### src/rtl/decrypt_pkg.sv
// Shared definitions for the decryptor output path: data widths, channel
// select codes (also used by the demux) and the packer FSM state type.
package decrypt_pkg;

  localparam int unsigned MST_DWIDTH_DEF = 32;
  localparam int unsigned SYS_DWIDTH_DEF = 8;
  localparam int unsigned BYTES_PER_WORD = 4;

  localparam logic [1:0] SEL_CAESAR  = 2'd0;
  localparam logic [1:0] SEL_SCYTALE = 2'd1;
  localparam logic [1:0] SEL_ZIGZAG  = 2'd2;
  localparam logic [1:0] SEL_NONE    = 2'd3;

  typedef enum logic [1:0] {
    ST_IDLE    = 2'd0,
    ST_COLLECT = 2'd1,
    ST_FULL    = 2'd2
  } pack_state_e;

endpackage

### src/rtl/mux_packer.sv
// Selects one decryptor byte stream and packs four bytes (first byte = LSB)
// into a word with a valid/ready output and a one-word holding buffer.
module mux_packer
  import decrypt_pkg::*;
#(
  parameter int unsigned MST_DWIDTH = MST_DWIDTH_DEF,
  parameter int unsigned SYS_DWIDTH = SYS_DWIDTH_DEF
) (
  input  logic                  clk_sys,
  input  logic                  rst,
  input  logic [1:0]            select,
  input  logic [SYS_DWIDTH-1:0] data0_i,
  input  logic                  valid0_i,
  input  logic [SYS_DWIDTH-1:0] data1_i,
  input  logic                  valid1_i,
  input  logic [SYS_DWIDTH-1:0] data2_i,
  input  logic                  valid2_i,
  input  logic                  ready_i,
  output logic [MST_DWIDTH-1:0] data_o,
  output logic                  valid_o,
  output logic                  overflow_o
);

  pack_state_e           state;
  logic [1:0]            cnt;
  logic [1:0]            prev_sel;
  logic [MST_DWIDTH-1:0] word_buf;

  logic                  byte_valid_c;
  logic [SYS_DWIDTH-1:0] byte_data_c;
  logic                  sel_changed_c;
  logic                  pop_c;
  logic [1:0]            eff_cnt_c;
  logic [MST_DWIDTH-1:0] merged_c;

  // Channel pre-stage: only the selected decryptor can present a byte.
  always_comb begin
    byte_valid_c = 1'b0;
    byte_data_c  = '0;
    case (select)
      SEL_CAESAR: begin
        byte_valid_c = valid0_i;
        byte_data_c  = data0_i;
      end
      SEL_SCYTALE: begin
        byte_valid_c = valid1_i;
        byte_data_c  = data1_i;
      end
      SEL_ZIGZAG: begin
        byte_valid_c = valid2_i;
        byte_data_c  = data2_i;
      end
      SEL_NONE: begin
        byte_valid_c = 1'b0;
        byte_data_c  = '0;
      end
      default: begin
        byte_valid_c = 1'b0;
        byte_data_c  = '0;
      end
    endcase
  end

  // A select change restarts the word, so the incoming byte lands at slot 0.
  always_comb begin
    sel_changed_c = (select != prev_sel);
    pop_c         = valid_o & ready_i;
    eff_cnt_c     = sel_changed_c ? 2'd0 : cnt;
    merged_c      = sel_changed_c ? '0 : word_buf;
    for (int unsigned k = 0; k < BYTES_PER_WORD; k++) begin
      if (eff_cnt_c == 2'(k)) begin
        merged_c[k*SYS_DWIDTH +: SYS_DWIDTH] = byte_data_c;
      end
    end
  end

  // Assembly FSM with registered output word, valid and overflow pulse.
  always_ff @(posedge clk_sys or posedge rst) begin
    if (rst) begin
      state      <= ST_IDLE;
      cnt        <= 2'd0;
      prev_sel   <= 2'd0;
      word_buf   <= '0;
      data_o     <= '0;
      valid_o    <= 1'b0;
      overflow_o <= 1'b0;
    end else begin
      prev_sel   <= select;
      overflow_o <= 1'b0;
      if (pop_c) begin
        valid_o <= 1'b0;
      end
      case (state)
        ST_IDLE, ST_COLLECT: begin
          if (byte_valid_c) begin
            if (eff_cnt_c == 2'd3) begin
              cnt <= 2'd0;
              if (!valid_o || pop_c) begin
                // Output slot free this edge: publish the word directly.
                data_o   <= merged_c;
                valid_o  <= 1'b1;
                word_buf <= '0;
                state    <= ST_IDLE;
              end else begin
                word_buf <= merged_c;
                state    <= ST_FULL;
              end
            end else begin
              word_buf <= merged_c;
              cnt      <= eff_cnt_c + 2'd1;
              state    <= ST_COLLECT;
            end
          end else if (sel_changed_c) begin
            word_buf <= '0;
            cnt      <= 2'd0;
            state    <= ST_IDLE;
          end
        end
        ST_FULL: begin
          // Held word survives select changes; new bytes have nowhere to go.
          if (byte_valid_c) begin
            overflow_o <= 1'b1;
          end
          if (pop_c) begin
            data_o   <= word_buf;
            valid_o  <= 1'b1;
            word_buf <= '0;
            cnt      <= 2'd0;
            state    <= ST_IDLE;
          end
        end
        default: begin
          state <= ST_IDLE;
          cnt   <= 2'd0;
        end
      endcase
    end
  end

endmodule

### config.mk
export PLATFORM = ihp-sg13g2
export DESIGN_NAME = mux_packer
export DESIGN_NICKNAME = d
export VERILOG_FILES = /design/src/rtl/decrypt_pkg.sv /design/src/rtl/mux_packer.sv
export SDC_FILE = /design/constraint.sdc
export NUM_CORES = 1
export LEC_CHECK = 0
export ABC_AREA = 1
export BUFFER_PORTS_ARGS = -buffer_cell sg13g2_buf_1
export CAP_MARGIN = 25
export CORE_ASPECT_RATIO = 0.9
export CORE_MARGIN = 20
export CORE_UTILIZATION = 50
export CTS_BUF_LIST = sg13g2_buf_4 sg13g2_buf_8
export DETAILED_ROUTE_END_ITERATION = 6
export PLACE_DENSITY = 0.77
export SLEW_MARGIN = 20
export SYNTH_ARGS = -nofsm -noshare
export SYNTH_HDL_FRONTEND = slang
export SYNTH_SLANG_ARGS = --single-unit
### constraint.sdc
create_clock -name clk_sys -period 3.3 [get_ports clk_sys]
set_clock_uncertainty 0.05 [all_clocks]
set_input_delay 0.99 -clock clk_sys [delete_from_list [all_inputs] [get_ports clk_sys]]
set_output_delay 0.99 -clock clk_sys [all_outputs]
set_load 0.02 [all_outputs]
==> impl_metrics.yaml <==
run_status:
  status: "finished with violations"
  failed_checks: "fanout limit"
logic_synthesis:
  ys_seq_area_share_pct: 47.91
  yosysTopAreaCell: "dfrbpq_1"
  synth.cell_area_um2: 7363
  ys_warn_count: 1
  syn_nets: 538
  synth_area_leaders: "dfrbpq_1 (48%), a21oi_1 (17%), nand2_1 (7.4%)"
  synth_seq_cells: 72
  synth_ff_type: "dfrbpq_1"
  avgSynthCellArea_um2: 14.55
  synth_cells: 506
  synth.distinct_cells: 24
  synth_top_area_share_pct: 47.91
clock_network:
  cts_tree: "done"
  cts_sinks: 72
  cts-buffers-inserted: 17
  cts_max_level: 4
  postCtsHoldBufs: 0
  clock_latency_ps: 340
  cts_root_buffer: "buf_4"
  cts_resized: 0
  post-cts-setup-buffer-count: 0
  path_clk_slew_ps: 30
  clock_path_buffers: 2
floorplan:
  die_w_um: 167.9
  die_h_um: 155.1
  core_area_um2: 14000
  pin_count: 66
  initial_core_util_pct: 52.61
  rows: 29
  tapCellCount: 0
  die_area_um2: 26050
drt:
  drt.antenna.violating_nets: 0
  avgRoutedWirePerCell_um: 25.23
  wl_um: 15510
  drc: 0
  wl_metal3_um: 6761
  metal4_length_um: 757
  vias: 3798
  drt_iter0_markers: 249
  viasPerCell: 6.176
  drt_pass1_iterations: 4
  metal2_length_um: 7995
place:
  dp_hpwl_um: 11980
  portBuffers: 65
  gp_congestion: 0.5104
power_and_ir_drop:
  swShare_pct: 23.48
  switching_power_mw: 0.6097
  vdd_drop_max_mv: 3.262
  power_frac_comb_pct: 17.1
  internal_power_mw: 1.987
  clkPwrFrac_pct: 23.8
  seqPwrFrac_pct: 59.2
  total_power_mw: 2.597
  p_leak_nw: 400.7
  powerDensity_nw_per_um2: 316.1
setup_path:
  critPathSlowestCell: "nand2_1"
  critPathTopFamily: "simple AND/OR/NAND/NOR gates"
  reg2reg_depth: 12
  path_cells: "buf_1, inv_1, nor3_1, nor2_1, inv_2, nand2_1, nor2_1, nand2_1, inv_4, buf_1, buf_1, nor2_1, a21oi_1"
  slowest_delay_ps: 220
  arrival_ps: 2470
  r2r-start: "valid_o$_DFF_PP0_"
  startpoint_type: "input pin"
  path_class: "input pin to register"
  path_max_fanout: 8
  cp.buffers_inverters: 6
  path_depth: 13
  startpoint: "ready_i"
  cp.required_ps: 3460
  cp-end-kind: "register"
worst_hold_path:
  hold_path_startpoint: "data_o[7]$_DFFE_PP0P_"
  hold_path.class: "register to register"
  hold_depth: 2
final_layout:
  fin_util_pct: 58.70
  drive_gt1_share_pct: 5.854
  fin_nets: 641
  syn2layout_area_growth_pct: 11.58
  mostFrequentLayoutCells: "a21oi_1 (140), buf_1 (115), nand2_1 (75)"
  final_common_cell: "a21oi_1"
  diodes: 0
sta:
  hold_viol_final: 0
  drv_slew: 0
  grt_setup_unrepaired: "false"
  max_clock_freq_ghz: 0.4322
  setup_viol: 0
  fanout_violations: 1
  setup_tns_ps: 0
  relSlewSlack_pct: 86.48
  tightest_slew_ps: 339.1
  period_share_pct: 70.11
  period_minus_slack_ps: 2314
grt:
  gr-total-overflow: 0
  metal2_usage_pct: 21.79
  use_metal4_pct: 0
  grt_usage_pct: 8.316
  grt_pass1_wl_um: 24560
  use_metal3_pct: 12.64
  top_usage_layer: "Metal2"
  grt_start_max_net_pins: 17
  antenna_found_initial: 0
  grt_pass1_vias: 3820
run:
  max_cap_viol_count: 0
[metrics by stage]
stage	hold slack, ps	instances	area (um^2)	setup WS [ps]
2_1_floorplan	225.1	506	7363	797.7
3_3_place_gp	241.1	590	7780	730.0
3_5_place_dp	242.1	590	7780	676.1
4_1_cts	255.0	615	8216	1008
5_1_grt	271.3	615	8216	835.8
6_report	254.1	615	8216	986.4
[cell usage after synthesis, types with 2 or more instances]
library cell / instances
inv_2: 3
nor2_1: 57
nand3_1: 21
nand2_1: 75
a22oi_1: 2
buf_2: 6
o21ai_1: 26
inv_1: 14
nor3_1: 2
nor2b_1: 17
buf_1: 10
buf_8: 8
nand2_2: 6
dfrbpq_1: 72
buf_4: 7
nand2b_1: 27
a21oi_1: 140
nor2_2: 6
xnor2_1: 2
[power by group through the flow]
stage | Sequential [mW] | Combinational [mW] | Clock, mW
finish | 1.54 | 0.443 | 0.617
global route | 1.56 | 0.499 | 0.660
CTS | 1.54 | 0.458 | 0.626
detailed placement | 1.55 | 0.453 | 0
global placement | 1.55 | 0.450 | 0
floorplan | 1.65 | 0.171 | 0
[metal layers]
layer	vias up	share of wire, %
Metal5	-	0
Metal4	0	4.9
Metal3	118	44
Metal2	1715	52
Metal1	1965	-
[kinds of logic (layout without fill, tap and decap cells)]
kind of cell,count (synthesis),in the layout,share of synthesized area [%]
AND/OR/NAND/NOR,213,213,23.44
AO/OA/AOI/OAI,170,170,21.12
flip-flops,72,72,47.91
buffers and inverters,49,158,7.146
XOR/XNOR,2,2,0.3943
[worst paths after layout]
path | end | slack (ps)
max | data_o[23]$_DFFE_PP0P_ | 990
max in group asynchronous | data_o[4]$_DFFE_PP0P_ | 1610
min in group asynchronous | data_o[14]$_DFFE_PP0P_ | 1060
min | data_o[7]$_DFFE_PP0P_ | 250
min reg2reg | data_o[7]$_DFFE_PP0P_ | 250
max reg2reg | data_o[23]$_DFFE_PP0P_ | 1490
[sequential cells by signal (all words and copies together) (netlist names)]
name,cells
data_o,32
word_buf,32
cnt,2
prev_sel,2
state,2
overflow_o,1
valid_o,1
[cell type report]
| cell class | instances | area [um^2] |
|---|---|---|
| clock buffers | 17 | 391.9 |
| multi-input cells | 385 | 3309 |
| repair buffers | 115 | 834.6 |
| inverters | 18 | 108.9 |
| clock inverters | 8 | 43.55 |
| flip-flops and latches | 72 | 3527 |
| fillers | 771 | 5781 |
[worst min-delay path, cell delays in order (launching register included)]
cell      delay (ps)
dfrbpq_1         180
nor2_1            60
a21oi_1           30
No activity file was read; power rests on OpenSTA's default activity.
